<file path="src/rtl/tag_release_unit_if.sv">
// Bundle of the allocation, completion, release and status signals of
// tag_release_unit. The master side is the dispatcher/writeback environment,
// the slave side is the release unit itself.
interface tag_release_unit_if #(
    parameter int NumTags  = 16,
    parameter int NumAlloc = 2,
    parameter int NumDone  = 2,
    parameter int NumFree  = 2
);
    localparam int TagWidth = $clog2(NumTags);

    logic [NumAlloc-1:0]          alloc_i;
    logic [NumAlloc*TagWidth-1:0] alloc_tag_i;
    logic [NumDone-1:0]           done_i;
    logic [NumDone*TagWidth-1:0]  done_tag_i;
    logic [NumFree-1:0]           free_o;
    logic [NumFree*TagWidth-1:0]  free_tag_o;
    logic [NumTags-1:0]           pending_o;
    logic                         idle_o;
    logic                         error_o;

    modport master (
        output alloc_i, alloc_tag_i, done_i, done_tag_i,
        input  free_o, free_tag_o, pending_o, idle_o, error_o
    );

    modport slave (
        input  alloc_i, alloc_tag_i, done_i, done_tag_i,
        output free_o, free_tag_o, pending_o, idle_o, error_o
    );
endinterface

</file>
<file path="src/rtl/tag_release_unit.sv">
// tag_release_unit: tracks every tag handed out by tag_queue from allocation
// to completion and hands completed tags back on tag_queue's free port.
// Default build releases DONE tags round-robin from a rotating pointer.
// Defining TAG_RELEASE_ORDERED_EN swaps the pointer for an allocation-order
// FIFO so tags are returned in the order they were handed out.
// Modulo arithmetic on tag indices is done in int so NumTags need not be a
// power of two.
module tag_release_unit #(
    parameter int NumTags  = 16,
    parameter int NumAlloc = 2,
    parameter int NumDone  = 2,
    parameter int NumFree  = 2
) (
    input logic               clk_i,
    input logic               rst_i,
    tag_release_unit_if.slave bus
);
    localparam int TagWidth   = $clog2(NumTags);
    localparam int CountWidth = $clog2(NumTags + 1);

    typedef enum logic [1:0] {
        TAG_FREE      = 2'd0,
        TAG_ALLOCATED = 2'd1,
        TAG_DONE      = 2'd2
    } tag_state_e;

    tag_state_e          state_q   [NumTags];
    logic [TagWidth-1:0] alloc_tag [NumAlloc];
    logic [TagWidth-1:0] done_tag  [NumDone];
    logic [TagWidth-1:0] pick_tag  [NumFree];
    logic [NumAlloc-1:0] alloc_pre;
    logic [NumAlloc-1:0] alloc_ok;
    logic [NumDone-1:0]  done_ok;
    logic [NumFree-1:0]  pick_valid;
    logic [NumTags-1:0]  pending;
    logic                event_error;

    // Split the flat tag buses into per-port tags
    always_comb begin
        for (int p = 0; p < NumAlloc; p++) alloc_tag[p] = bus.alloc_tag_i[p*TagWidth +: TagWidth];
        for (int d = 0; d < NumDone; d++)  done_tag[d]  = bus.done_tag_i[d*TagWidth +: TagWidth];
    end

    // Qualify each event; any clash on a tag kills every event involved
    always_comb begin
        for (int p = 0; p < NumAlloc; p++) begin
            alloc_pre[p] = bus.alloc_i[p] && (state_q[alloc_tag[p]] == TAG_FREE);
            for (int q = 0; q < NumAlloc; q++)
                if (q != p && bus.alloc_i[q] && alloc_tag[q] == alloc_tag[p]) alloc_pre[p] = 1'b0;
            for (int d = 0; d < NumDone; d++)
                if (bus.done_i[d] && done_tag[d] == alloc_tag[p]) alloc_pre[p] = 1'b0;
        end
        for (int d = 0; d < NumDone; d++) begin
            done_ok[d] = bus.done_i[d] && (state_q[done_tag[d]] == TAG_ALLOCATED);
            for (int e = 0; e < NumDone; e++)
                if (e != d && bus.done_i[e] && done_tag[e] == done_tag[d]) done_ok[d] = 1'b0;
            for (int p = 0; p < NumAlloc; p++)
                if (bus.alloc_i[p] && alloc_tag[p] == done_tag[d]) done_ok[d] = 1'b0;
        end
    end

`ifndef TAG_RELEASE_ORDERED_EN
    logic [TagWidth-1:0] ptr_q;
    logic [TagWidth-1:0] ptr_next;

    assign alloc_ok = alloc_pre;

    // Pick the first NumFree DONE tags scanning upward from the pointer
    always_comb begin
        int                  cnt;
        logic                taken;
        logic [TagWidth-1:0] idx;
        cnt        = 0;
        pick_valid = '0;
        ptr_next   = ptr_q;
        for (int k = 0; k < NumFree; k++) pick_tag[k] = '0;
        for (int i = 0; i < NumTags; i++) begin
            idx   = TagWidth'((int'(ptr_q) + i) % NumTags);
            taken = 1'b0;
            if (state_q[idx] == TAG_DONE) begin
                for (int k = 0; k < NumFree; k++) begin
                    if (!taken && cnt == k) begin
                        pick_valid[k] = 1'b1;
                        pick_tag[k]   = idx;
                        taken         = 1'b1;
                    end
                end
            end
            if (taken) begin
                cnt      = cnt + 1;
                ptr_next = TagWidth'((int'(idx) + 1) % NumTags);
            end
        end
    end

    // Pointer moves just past the last tag released
    always_ff @(posedge clk_i) begin
        if (rst_i) ptr_q <= '0;
        else       ptr_q <= ptr_next;
    end
`else
    logic [TagWidth-1:0]   fifo_q [NumTags];
    logic [TagWidth-1:0]   push_slot [NumAlloc];
    logic [TagWidth-1:0]   head_q;
    logic [CountWidth-1:0] count_q;
    logic [CountWidth-1:0] pop_count;
    logic [CountWidth-1:0] push_count;

    // Release consecutive DONE entries at the FIFO head, stopping at the first that is not DONE
    always_comb begin
        logic                stop;
        logic [TagWidth-1:0] pos;
        stop       = 1'b0;
        pop_count  = '0;
        pick_valid = '0;
        for (int k = 0; k < NumFree; k++) begin
            pick_tag[k] = '0;
            pos         = TagWidth'((int'(head_q) + k) % NumTags);
            if (!stop && k < int'(count_q) && state_q[fifo_q[pos]] == TAG_DONE) begin
                pick_valid[k] = 1'b1;
                pick_tag[k]   = fifo_q[pos];
                pop_count     = pop_count + CountWidth'(1);
            end else begin
                stop = 1'b1;
            end
        end
    end

    // Accept allocations in port order while FIFO space remains; an overflowing alloc is dropped
    always_comb begin
        int space;
        space      = NumTags - int'(count_q) + int'(pop_count);
        push_count = '0;
        for (int p = 0; p < NumAlloc; p++) begin
            alloc_ok[p]  = alloc_pre[p];
            push_slot[p] = TagWidth'((int'(head_q) + int'(count_q) + int'(push_count)) % NumTags);
            if (alloc_pre[p]) begin
                if (int'(push_count) < space) push_count = push_count + CountWidth'(1);
                else                          alloc_ok[p] = 1'b0;
            end
        end
    end

    // Advance head past released entries and append newly allocated tags at the tail
    always_ff @(posedge clk_i) begin
        if (rst_i) begin
            head_q  <= '0;
            count_q <= '0;
        end else begin
            head_q  <= TagWidth'((int'(head_q) + int'(pop_count)) % NumTags);
            count_q <= count_q - pop_count + push_count;
            for (int p = 0; p < NumAlloc; p++)
                if (alloc_ok[p]) fifo_q[push_slot[p]] <= alloc_tag[p];
        end
    end
`endif

    assign event_error = (|(bus.alloc_i & ~alloc_ok)) | (|(bus.done_i & ~done_ok));

    // Per-tag state update, registered release outputs and sticky error flag
    always_ff @(posedge clk_i) begin
        if (rst_i) begin
            for (int t = 0; t < NumTags; t++) state_q[t] <= TAG_FREE;
            bus.free_o     <= '0;
            bus.free_tag_o <= '0;
            bus.error_o    <= 1'b0;
        end else begin
            for (int k = 0; k < NumFree; k++)
                if (pick_valid[k]) state_q[pick_tag[k]] <= TAG_FREE;
            for (int p = 0; p < NumAlloc; p++)
                if (alloc_ok[p]) state_q[alloc_tag[p]] <= TAG_ALLOCATED;
            for (int d = 0; d < NumDone; d++)
                if (done_ok[d]) state_q[done_tag[d]] <= TAG_DONE;
            bus.free_o <= pick_valid;
            for (int k = 0; k < NumFree; k++)
                bus.free_tag_o[k*TagWidth +: TagWidth] <= pick_tag[k];
            if (event_error) bus.error_o <= 1'b1;
        end
    end

    // Status views derived straight from the state array
    always_comb begin
        for (int t = 0; t < NumTags; t++) pending[t] = (state_q[t] != TAG_FREE);
    end

    assign bus.pending_o = pending;
    assign bus.idle_o    = ~|pending;
endmodule

</file>
<file path="src/flat_wrapper.sv">
// flat-port wrapper written by rule: the top's interface ports become plain ports
module tag_release_unit_flat 
#(
    parameter int NumTags  = 16,
    parameter int NumAlloc = 2,
    parameter int NumDone  = 2,
    parameter int NumFree  = 2
)
  (clk_i, rst_i, bus_alloc_i, bus_alloc_tag_i, bus_done_i, bus_done_tag_i, bus_free_o, bus_free_tag_o, bus_pending_o, bus_idle_o, bus_error_o);
  tag_release_unit_if #(.NumTags(NumTags), .NumAlloc(NumAlloc), .NumDone(NumDone), .NumFree(NumFree)) bus_i ();
  input logic clk_i;
  input logic rst_i;
  input wire logic [$bits(bus_i.alloc_i)-1:0] bus_alloc_i;
  input wire logic [$bits(bus_i.alloc_tag_i)-1:0] bus_alloc_tag_i;
  input wire logic [$bits(bus_i.done_i)-1:0] bus_done_i;
  input wire logic [$bits(bus_i.done_tag_i)-1:0] bus_done_tag_i;
  output wire logic [$bits(bus_i.free_o)-1:0] bus_free_o;
  output wire logic [$bits(bus_i.free_tag_o)-1:0] bus_free_tag_o;
  output wire logic [$bits(bus_i.pending_o)-1:0] bus_pending_o;
  output wire logic [$bits(bus_i.idle_o)-1:0] bus_idle_o;
  output wire logic [$bits(bus_i.error_o)-1:0] bus_error_o;
  assign bus_i.alloc_i = bus_alloc_i;
  assign bus_i.alloc_tag_i = bus_alloc_tag_i;
  assign bus_i.done_i = bus_done_i;
  assign bus_i.done_tag_i = bus_done_tag_i;
  assign bus_free_o = bus_i.free_o;
  assign bus_free_tag_o = bus_i.free_tag_o;
  assign bus_pending_o = bus_i.pending_o;
  assign bus_idle_o = bus_i.idle_o;
  assign bus_error_o = bus_i.error_o;
  tag_release_unit #(.NumTags(NumTags), .NumAlloc(NumAlloc), .NumDone(NumDone), .NumFree(NumFree)) u_core (.clk_i(clk_i), .rst_i(rst_i), .bus(bus_i));
endmodule
</file>
<file path="config.mk">
export PLATFORM = ihp-sg13g2
export DESIGN_NAME = tag_release_unit_flat
export DESIGN_NICKNAME = d
export VERILOG_FILES = /design/src/rtl/tag_release_unit_if.sv /design/src/rtl/tag_release_unit.sv /design/src/flat_wrapper.sv
export SDC_FILE = /design/constraint.sdc
export NUM_CORES = 1
export LEC_CHECK = 0
export ABC_AREA = 1
export BUFFER_PORTS_ARGS = -buffer_cell sg13g2_buf_2
export CAP_MARGIN = 20
export CORE_UTILIZATION = 35
export CTS_CLUSTER_DIAMETER = 80
export DETAILED_ROUTE_END_ITERATION = 7
export PLACE_DENSITY_LB_ADDON = 0.1
export SLEW_MARGIN = 20
export SYNTH_ARGS = -nofsm -noshare
export SYNTH_HDL_FRONTEND = slang
export SYNTH_SLANG_ARGS = --single-unit
</file>
<file path="constraint.sdc">
create_clock -name clk_i -period 4.2 [get_ports clk_i]
set_input_delay 0.42 -clock clk_i [delete_from_list [all_inputs] [get_ports clk_i]]
set_output_delay 0.42 -clock clk_i [all_outputs]
set_load 0.02 [all_outputs]
</file>
Word level (Yosys, flattened, before mapping)
Memory sizes are Yosys's and may differ from the RTL's. A register that Yosys moved wholly into a read port is not among the register bits.
Cells that the tools add are included.
- register bits: 15
- memory bits (writable): 32
- bits of input ports: 22
- output and inout bits: 28
- logic and storage cells: 424
- memories kept: 1
- memories (memory ; depth ; width ; read ports ; clocked after Yosys merged registers in ; write ports ; RTL line ; source):
    u_core.state_q ; 16 ; 2 ; 36 ; 1 ; 16 ; tag_release_unit.sv:27 ; tag_state_e state_q [NumTags];
- add/sub/neg operators: 44
- eq/ne operators: 45
- multiplexer cells: 235
- bitwise operators: 5
- reductions and logical operators: 90
- operators with widths (kind ; count):
    $logic_not 32->1 ; 15
    $eq 32x2->1 const B ; 14
    $mux 32 ; 14
    $add 32x2->32 const B ; 13
    $mux 4 ; 55
    $mux 1 ; 130
    $mux 8 ; 15
    $add 4x1->4 const B ; 16
    $eq 4x4->1 ; 12
    $mux 2 ; 21
    $add 4x4->4 const B ; 8
    $eq 2x2->1 const B ; 16
    $reduce_bool 2->1 ; 16
    $logic_and 1x1->1 ; 31
    $add 4x3->4 const B ; 4
    $logic_not 1->1 ; 16
    $reduce_bool 16->1 ; 1
    $reduce_or 16->1 ; 1
    $reduce_or 2->1 ; 8
    $add 4x2->4 const B ; 2
    $and 2x2->2 ; 2
    $eq 2x1->1 const B ; 2
    $logic_not 2->1 ; 2
    $not 2->2 ; 2
    3 further kinds ; 3

Longest topological paths before layout
Gate-level depths: netlist of the first run.
- word-level depth: 127
- mapped depth: 48
- depth with buffers taken out: 44

Least setup slack after synthesis of the first run
OpenSTA, ideal clock, no wires.
- path type: register to register
- start: register u_core.ptr_q[1]
- end: memory u_core.state_q[0][0] (netlist name)
- library setup time: 124 ps
- data arrival time: 3524 ps
- required time: 4076 ps
- setup slack: 552 ps
- stages on the path, launching flop included: 41
- path buffers: 5
- clock period less this slack: 3648 ps
- cells stage by stage: dfrbpq_1 -> buf_16 -> inv_8 -> o21ai_1 -> nand2_2 -> buf_8 -> nand3_1 -> nand3_1 -> nand2_1 -> buf_8 -> nand3_1 -> nand2_1 -> nand3_1 -> buf_4 -> inv_2 -> nand2_2 -> nand2_2 -> nand2_2 -> (+5 left out) -> nand2_2 -> nand2_2 -> nand3_1 -> buf_4 -> inv_1 -> nand2_2 -> nand2_2 -> nand3_1 -> a21oi_1 -> nand2_2 -> nand3_1 -> nand2_2 -> a21oi_2 -> inv_2 -> nor2_2 -> nand3_1 -> nand3_1 -> a21oi_1
- RTL lines (element ; RTL line ; source):
    from (decl) ; tag_release_unit.sv:63 ; logic [TagWidth-1:0] ptr_q;
    from (signal assigned) ; tag_release_unit.sv:99 ; else ptr_q <= ptr_next;
    to (decl) ; tag_release_unit.sv:27 ;

==> flow_summary.toml, run 1 <==
[status]
outcome = "complete, no violations"

[hold_path]
hold_path_class = "register to register"

[drt]
vias = 9426
drtAntennaViolNets = 0
avgRoutedWirePerCell_um = 28.46
post-route-drc-count = 0
dr.pass1.iters = 5
wirelength_um = 43320
vias_per_cell = 6.193
drt_iter0_drc = 570

[sta]
finalSetupViolations = 0
drv_fanout = 0
hold_viol_final = 0
layout_worst_path_cycle_share_pct = 97.02
min_period_ps = 4075
finalSetupTns_ps = 0
rsz0062_at_grt = "yes"
maxSlewHeadroom_pct = 83.39
slew_viol_final = 0
fmax_mhz = 245.4
tightestPinTransition_ps = 416.6
finClkSkew_ps = 5.797

[global_routing]
grt_pass1_wl_um = 63570
grt_usage_pct = 10.37
antenna_found_initial = 0
grt_overflow = 0
grt_max_degree = 9
first_global_vias = 9267

[synthesis]
syn_avg_cell_area_um2 = 10.55
synth_area_leader_cell = "dfrbpq_1"
ys_seq_area_share_pct = 18.66
synth_top_cells_by_area = "dfrbpq_1 19%, nand2_1 13%, nand3_1 11%"
yosys_warnings = 1
yosysTopAreaCellShare_pct = 18.66
synth_area_um2 = 13390
ys_types = 36
synth-seq-cells = 51
netlist_instances = 1269

[final_layout]
syn_to_final_growth_pct = 16.07
layout-drive-gt1-share_pct = 16.36
diodes = 0
nNetsFinal = 1541

[placed_design]
dp_hpwl_um = 36490
place.gp.congestion = 0.5487
port_buffers = 49

[clocking]
cts_tree = "built"
clock-root-buffer = "buf_8"
htree_levels = 3
cts_sinks = 51
cts_hold_buf = 0
cts_max_path_buffers = 2
path_clk_slew_ps = 40
insertion_delay_ps = 180
numCtsBuffers = 9

[floorplan]
taps = 0
io_pins = 50
chipWidth_um = 230.6
core_um2 = 37570
row_count = 51
die_height_um = 230.6
start_util_pct = 35.65
die_area_um2 = 53180

[setup_path]
crit_path_end = "u_core.state_q[10][0]$_SDFFE_PP0P_"
rr_startpoint = "u_core.ptr_q[0]$_SDFFE_PP0P_"
critPathLaunchType = "register"
r2r_cells = 39
cp_common_cell = "nand2_2"
reg2reg_setup_slack_ps = 130
timing.rr.end = "u_core.state_q[10][0]$_SDFFE_PP0P_"
critPathArrivalTime_ps = 4130
critPathMaxStageDelay_ps = 270
worst-setup-path-type = "register to register"
endpoint_kind = "register"
crit_path_max_fanout = 7
crit_start = "u_core.ptr_q[0]$_SDFFE_PP0P_"
required_ps = 4260
slowest_stage = "dfrbpq_2"

[job]
maxCapViolCount = 0
[per-stage QoR]
stage / hold slack (ps) / util, % / worst slack (ps) / instances / cell area [um^2]
6_report: 297.4 / 41.37 / 125.0 / 1522 / 15540
5_1_grt: 320.0 / 41.37 / -221.2 / 1522 / 15540
4_1_cts: 299.2 / 39.46 / 33.44 / 1471 / 14830
3_5_place_dp: 287.6 / 38.75 / -96.68 / 1454 / 14560
3_3_place_gp: 286.0 / 38.75 / 30.15 / 1454 / 14560
2_1_floorplan: 289.7 / - / 552.1 / 1319 / 13760
[layout by cell type, fill, tap and decap left out]
master / instances
nand2_1: 217
buf_1: 177
nand3_1: 156
inv_1: 131
nor2_1: 105
a22oi_1: 88
a21oi_1: 85
nand2_2: 72
buf_2: 71
o21ai_1: 60
tiehi: 51
dfrbpq_1: 46
nor2_2: 31
xor2_1: 26
nand2b_1: 18
nor2b_1: 18
nand4_1: 18
a221oi_1: 17
buf_8: 15
nor3_1: 14
inv_2: 13
nor4_1: 13
a21oi_2: 13
and2_1: 12
nor2b_2: 8
buf_4: 8
xnor2_1: 6
a21o_1: 6
nor3_2: 6
dfrbpq_2: 5
mux2_1: 4
inv_4: 4
inv_8: 3
and3_1: 3
and4_1: 1
or4_1: 1
[cell usage after synthesis]
cell type    n
buf_16       1
a21o_1       6
nand2b_1    18
nor2b_1     22
nor2b_2      4
dfrbpq_1    51
a21oi_2      8
buf_4       13
tiehi        1
nand4_1     18
inv_8        3
a21oi_1     90
or4_1        1
buf_1       43
nor2_2      20
nor3_2       4
buf_8       10
buf_2        6
xnor2_1      6
and3_1       3
nand2_2     49
o21ai_1     60
and2_1      12
nand3_1    156
xor2_1      26
nand2_1    240
nor2_1     116
and4_1       1
inv_4        3
a22oi_1     88
nor3_1      16
nor4_1      13
inv_2       10
mux2_1       4
inv_1      130
a221oi_1    17
[state kept, by name, indices dropped and copies added (netlist names), named ones only]
register,cells
u_core.bus.error_o,1
u_core.bus.free_o,2
u_core.bus.free_tag_o,8
u_core.ptr_q,4
u_core.state_q,32
[cells by family (layout without fill, tap and decap cells)]
kind of cell / after synthesis / count (layout) / share of synthesized area [%]
AOI/OAI and AO/OA: 269 / 269 / 20.57
xor gates and xnor gates: 32 / 32 / 3.469
buffers and inverters: 219 / 422 / 12.73
DFF: 51 / 51 / 18.66
muxes: 4 / 4 / 0.5421
other: 1 / 51 / 0.05421
and+or+nand+nor: 693 / 693 / 43.98
[critical path: cells and delay by family, from the launching register on]
family	cells	cell delay, ps
AO/OA/AOI/OAI	2	150
buffers and inverters	7	730
flip-flops	1	270
XOR/XNOR	2	360
AND/OR/NAND/NOR	28	2440
[metal layers]
metal   GRT usage (%)  up-vias  wire length [um]
Metal3          20.36      318             23090
Metal5        0.09663        -               210
Metal2          20.83     4340             18360
Metal1              -     4755                 -
Metal4        0.06503       13              1660
[area by class of cell]
cell class / instances / area, um^2
Fill cell: 2645 / 22030
Multi-Input combinational cell: 998 / 9362
Sequential cell: 51 / 2508
Timing Repair Buffer: 262 / 2186
Inverter: 146 / 878.2
Tie cell: 51 / 370.1
Clock buffer: 9 / 212.3
Clock inverter: 5 / 27.22
[timing repair]
item | 4_1_cts | 5_1_grt
gates resized for setup | 3 | 81
setup buffers | 3 | 52
setup endpoints to repair | 32 | 42
pin swaps | 2 | 69
[worst min-delay path by stage]
stage	start	cells after the start	slack, ps	to
final	u_core.bus.error_o$_SDFFE_PP0P_	2	300	u_core.bus.error_o$_SDFFE_PP0P_
after global routing	u_core.bus.error_o$_SDFFE_PP0P_	2	320	u_core.bus.error_o$_SDFFE_PP0P_
after CTS	u_core.bus.error_o$_SDFFE_PP0P_	2	300	u_core.bus.error_o$_SDFFE_PP0P_
after detailed placement	u_core.bus.error_o$_SDFFE_PP0P_	2	290	u_core.bus.error_o$_SDFFE_PP0P_
after global placement	u_core.bus.error_o$_SDFFE_PP0P_	2	290	u_core.bus.error_o$_SDFFE_PP0P_
after floorplan	u_core.state_q[13][1]$_SDFFE_PP1P_	2	290	u_core.state_q[13][1]$_SDFFE_PP1P_
Power of run 1 is not shown: default switching activity piles up to over one toggle a cycle in this logic, so the estimate is an artifact.
==> inputs of run 2 (changes only) <==
--- a/config.mk
+++ b/config.mk
@@ -11,7 +11,7 @@
 export CORE_UTILIZATION = 35
 export CTS_CLUSTER_DIAMETER = 80
 export DETAILED_ROUTE_END_ITERATION = 7
-export PLACE_DENSITY_LB_ADDON = 0.1
+export SETUP_SLACK_MARGIN = 0.5
 export SLEW_MARGIN = 20
 export SYNTH_ARGS = -nofsm -noshare
 export SYNTH_HDL_FRONTEND = slang
==> constraint.sdc (replaced) <==
create_clock -name clk_i -period 3.6 [get_ports clk_i]
set_input_delay 0.36 -clock clk_i [delete_from_list [all_inputs] [get_ports clk_i]]
set_output_delay 0.36 -clock clk_i [all_outputs]
set_load 0.02 [all_outputs]
==> flow_summary.toml, run 2 (synthesis results as in run 1) <==
[setup_path]
critPathMaxStageDelay_ps = 190
reg2reg_setup_slack_ps = -560
critPathArrivalTime_ps = 4210
slowest_stage = "dfrbpq_2"
critPathLaunchType = "register"
timing.rr.end = "u_core.state_q[10][1]$_SDFFE_PP1P_"
rr_startpoint = "u_core.ptr_q[0]$_SDFFE_PP0P_"
endpoint_kind = "register"
worst-setup-path-type = "register to register"
required_ps = 3650
r2r_cells = 44
crit_path_max_fanout = 7
cp_common_cell = "buf_1"

[hold_path]
hold_path_class = "register to register"
hold_end = "u_core.bus.error_o$_SDFFE_PP0P_"
hold-path-cell-count = 2
min_from = "u_core.bus.error_o$_SDFFE_PP0P_"

[final_layout]
nNetsFinal = 1817
multi_input_area_um2 = 9566
regArea_um2 = 2502
layout-drive-gt1-share_pct = 17.46
largest_register_ffs = 32
top_regs = "u_core.state_q (32), u_core.bus.free_tag_o (8), u_core.ptr_q (4)"
syn_to_final_growth_pct = 34.53
fillers = 2386
utilization_pct = 47.96
final_cell_mix = "429 x buf_1, 201 x nand2_1, 156 x nand3_1"
regMostFlops = "u_core.state_q"
diodes = 0
final_common_cell = "buf_1"
design_area_um2 = 18020

[global_routing]
grt_usage_pct = 10.27
grt_max_degree = 9
grt_overflow = 0
antenna_found_initial = 0
first_global_vias = 10039
grt_pass1_wl_um = 65200

[floorplan]
row_count = 51
taps = 0
io_pins = 50
die_area_um2 = 53180
start_util_pct = 35.65
chipWidth_um = 230.6
core_um2 = 37570
die_height_um = 230.6

[clocking]
insertion_delay_ps = 180
cts_max_path_buffers = 2
path_clk_slew_ps = 40
cts_sinks = 51
cts_tree = "built"
clock-root-buffer = "buf_8"
htree_levels = 3
numCtsBuffers = 9
cts_hold_buf = 0

[drt]
wirelength_um = 43630
wl_metal3_um = 19450
top_layer = "Metal5"
drt_iter0_drc = 801
drtAntennaViolNets = 0
post-route-drc-count = 0
wl_metal2_um = 19980
avgRoutedWirePerCell_um = 24.27
wl_metal4_um = 4094
vias_per_cell = 5.996
vias = 10781
dr.pass1.iters = 5

[placed_design]
place.gp.congestion = 0.5483
placed_cell_area_um2 = 16100
dp_hpwl_um = 34700
port_buffers = 49

[sta]
fmax_mhz = 240.2
finClkSkew_ps = 7.229
drv_fanout = 0
slew_viol_final = 0
tightestPinTransition_ps = 358.9
layout_worst_path_cycle_share_pct = 115.6
rsz0062_at_grt = "yes"
finalSetupViolations = 50
maxSlewHeadroom_pct = 85.69
hold_ws_ps = 301.2
finalSetupTns_ps = -21800
min_period_ps = 4163
hold_viol_final = 0
fin_ws_ps = -563.2

[status]
outcome = "complete, but fails checks"
violations = "setup timing"

[job]
maxCapViolCount = 0
==> run 2: worst max-delay path by stage <==
stage / slack, ps / cells after the start / from / to
after floorplan: -20 / 40 / u_core.ptr_q[1]$_SDFFE_PP0P_ / u_core.state_q[0][0]$_SDFFE_PP0P_
after global placement: -420 / 41 / u_core.ptr_q[0]$_SDFFE_PP0P_ / u_core.state_q[11][0]$_SDFFE_PP0P_
after detailed placement: -560 / 41 / u_core.ptr_q[0]$_SDFFE_PP0P_ / u_core.state_q[11][0]$_SDFFE_PP0P_
after CTS: -260 / 37 / u_core.ptr_q[1]$_SDFFE_PP0P_ / u_core.state_q[15][0]$_SDFFE_PP0P_
after global routing: -840 / 45 / u_core.ptr_q[0]$_SDFFE_PP0P_ / u_core.bus.free_tag_o[1]$_SDFF_PP0_
final: -560 / 44 / u_core.ptr_q[0]$_SDFFE_PP0P_ / u_core.state_q[10][1]$_SDFFE_PP1P_
==> run 2: area by class of cell <==
class / instances / area share [%]
multi-input combinational: 998 / 53.09
sequential: 51 / 13.89
clock buffer: 9 / 1.178
timing repair buffer: 538 / 24.73
inverter: 146 / 4.904
clock inverter: 5 / 0.1511
tie: 51 / 2.054
==> run 2: worst max-delay path: cells and delay by family (launching register included) <==
kind / cells / cell delay [ps]
and+or+nand+nor: 21 / 1810
buffers and inverters: 18 / 1470
AOI/OAI and AO/OA: 4 / 430
DFF: 1 / 190
muxes: 1 / 140
==> run 2: repair_timing <==
action | in CTS | in global routing
cloned | 0 | 0
pin swaps | 82 | 90
setup buffers | 97 | 39
gates resized for setup | 75 | 55
setup endpoints to repair | 50 | 50
==> run 2: through the flow <==
stage	setup WS, ps	cells
after global placement	-423.1	1648
after global routing	-839.5	1798
after CTS	-261.4	1759
final	-563.2	1798
after detailed placement	-560.7	1648
after floorplan	-17.47	1319
==> run 2: per-layer routing <==
| layer | up-vias | global-route usage, % |
|---|---|---|
| Metal1 | 5310 | - |
| Metal2 | 4850 | 24.18 |
| Metal3 | 611 | 16.91 |
| Metal4 | 10 | 0.7885 |
| Metal5 | - | 0 |
Power of run 2 is left out for the same reason.
==> inputs of run 3 (changes only) <==
--- a/config.mk
+++ b/config.mk
@@ -6,11 +6,13 @@
 export NUM_CORES = 1
 export LEC_CHECK = 0
 export ABC_AREA = 1
-export BUFFER_PORTS_ARGS = -buffer_cell sg13g2_buf_2
 export CAP_MARGIN = 20
+export CORE_MARGIN = 20
 export CORE_UTILIZATION = 35
 export CTS_CLUSTER_DIAMETER = 80
 export DETAILED_ROUTE_END_ITERATION = 7
+export DONT_BUFFER_PORTS = 1
+export PLACE_DENSITY = 0.48
 export SETUP_SLACK_MARGIN = 0.5
 export SLEW_MARGIN = 20
 export SYNTH_ARGS = -nofsm -noshare
==> flow_summary.toml, run 3 (synthesis results as in run 1) <==
[sta]
hold_viol_final = 0
drv_fanout = 0
slew_viol_final = 0
finalSetupViolations = 49
fmax_mhz = 245.7
rsz0062_at_grt = "yes"
min_period_ps = 4070
fin_ws_ps = -470.2
layout_worst_path_cycle_share_pct = 113.1
tightestPinTransition_ps = 353.8
maxSlewHeadroom_pct = 85.89
finClkSkew_ps = 7.242

[final_layout]
syn_to_final_growth_pct = 32.33
regMostFlops = "u_core.state_q"
top_regs = "u_core.state_q (32), u_core.bus.free_tag_o (8), u_core.ptr_q (4)"
final_cell_mix = "406 x buf_1, 205 x nand2_1, 156 x nand3_1"
layout-drive-gt1-share_pct = 16.26
largest_register_ffs = 32
diodes = 0
nNetsFinal = 1778
layoutNonFillerInstCount = 1759
final_common_cell = "buf_1"

[clocking]
path_clk_slew_ps = 40
cts_sinks = 51
cts_tree = "built"
htree_levels = 3
numCtsBuffers = 9
insertion_delay_ps = 180
cts_max_path_buffers = 2
clock-root-buffer = "buf_8"

[global_routing]
grt_pass1_wl_um = 68500
grt_max_degree = 13
grt_overflow = 0
antenna_found_initial = 0
grt_usage_pct = 10.79
first_global_vias = 10153

[drt]
vias_per_cell = 5.873
dr.pass1.iters = 5
post-route-drc-count = 0
drt_iter0_drc = 626
vias = 10331
avgRoutedWirePerCell_um = 26.14
drtAntennaViolNets = 0
wirelength_um = 45980

[setup_path]
required_ps = 3660
reg2reg_setup_slack_ps = -470
worst-setup-path-type = "register to register"
endpoint_kind = "register"
critPathMaxStageDelay_ps = 220
critPathLaunchType = "register"
critPathArrivalTime_ps = 4130
cp_common_cell = "nand2_2"
slowest_stage = "dfrbpq_2"
crit_path_max_fanout = 6

[floorplan]
start_util_pct = 35.56
die_height_um = 235.6
chipWidth_um = 235.6
row_count = 51
die_area_um2 = 55510
core_um2 = 37660
io_pins = 50
taps = 0

[hold_path]
hold_path_class = "input port to register"

[placed_design]
port_buffers = 0
dp_cells = 1609
dp_hpwl_um = 37830
place.gp.congestion = 0.5445

[status]
violations = "setup timing"
outcome = "complete, but fails checks"

[job]
maxCapViolCount = 0
## run 3: final timing paths
check / from / to / cells after the start
worst max-delay path: u_core.ptr_q[1]$_SDFFE_PP0P_ / u_core.state_q[8][0]$_SDFFE_PP0P_ / 46
worst min-delay path: rst_i / u_core.bus.error_o$_SDFFE_PP0P_ / 1
worst max register to register: u_core.ptr_q[1]$_SDFFE_PP0P_ / u_core.state_q[8][0]$_SDFFE_PP0P_ / 46
worst min register to register: u_core.bus.error_o$_SDFFE_PP0P_ / u_core.bus.error_o$_SDFFE_PP0P_ / 2
## run 3: per-layer routing
layer	global-route usage (%)	vias up	wire (um)	share of wire, %
Metal4	0.1662	5	1777	3.9
Metal3	20.45	309	23620	51
Metal5	0	-	15	0.033
Metal2	22.68	4788	20570	45
Metal1	-	5229	-	-
## run 3: repair_timing
| action | in CTS | in global routing |
|---|---|---|
| endpoints found under the hold margin | 0 | 0 |
| gates resized for setup | 53 | 88 |
| pin swaps | 65 | 95 |
| setup endpoints to repair | 50 | 50 |
| hold buffers | 0 | 0 |
| setup buffers | 96 | 40 |
## run 3: final cells by class
type                    instances  area [um^2]
inverters                     146        892.7
clock buffers                   9        212.3
repair buffers                499         4215
multi-input cells             998         9500
flip-flops and latches         51         2504
fillers                      2515        19940
tie cells                      51        370.1
clock inverters                 5        27.22
## run 3: metrics by stage
stage | hold WS, ps | setup slack (ps) | setup TNS, ps | util [%] | area, um^2
after global routing | 218.3 | -797.7 | -33370 | 47.05 | 17720
after detailed placement | 357.8 | -596.4 | -22430 | 41.96 | 15800
final | 232.3 | -470.2 | -16960 | 47.05 | 17720
after CTS | 222.4 | -257.6 | -8860 | 45.14 | 17000
after floorplan | 289.7 | -17.47 | -121.0 | - | 13810
after global placement | 356.9 | -541.8 | -20260 | 41.96 | 15800
## run 3: critical path: cells and delay by family (launching register included)
family	cells	cell delay (ps)
and+or+nand+nor	31	2210
buffers and inverters	10	970
xor gates and xnor gates	2	310
AOI/OAI and AO/OA	3	270
DFF	1	220
Power of run 3 is left out for the same reason.
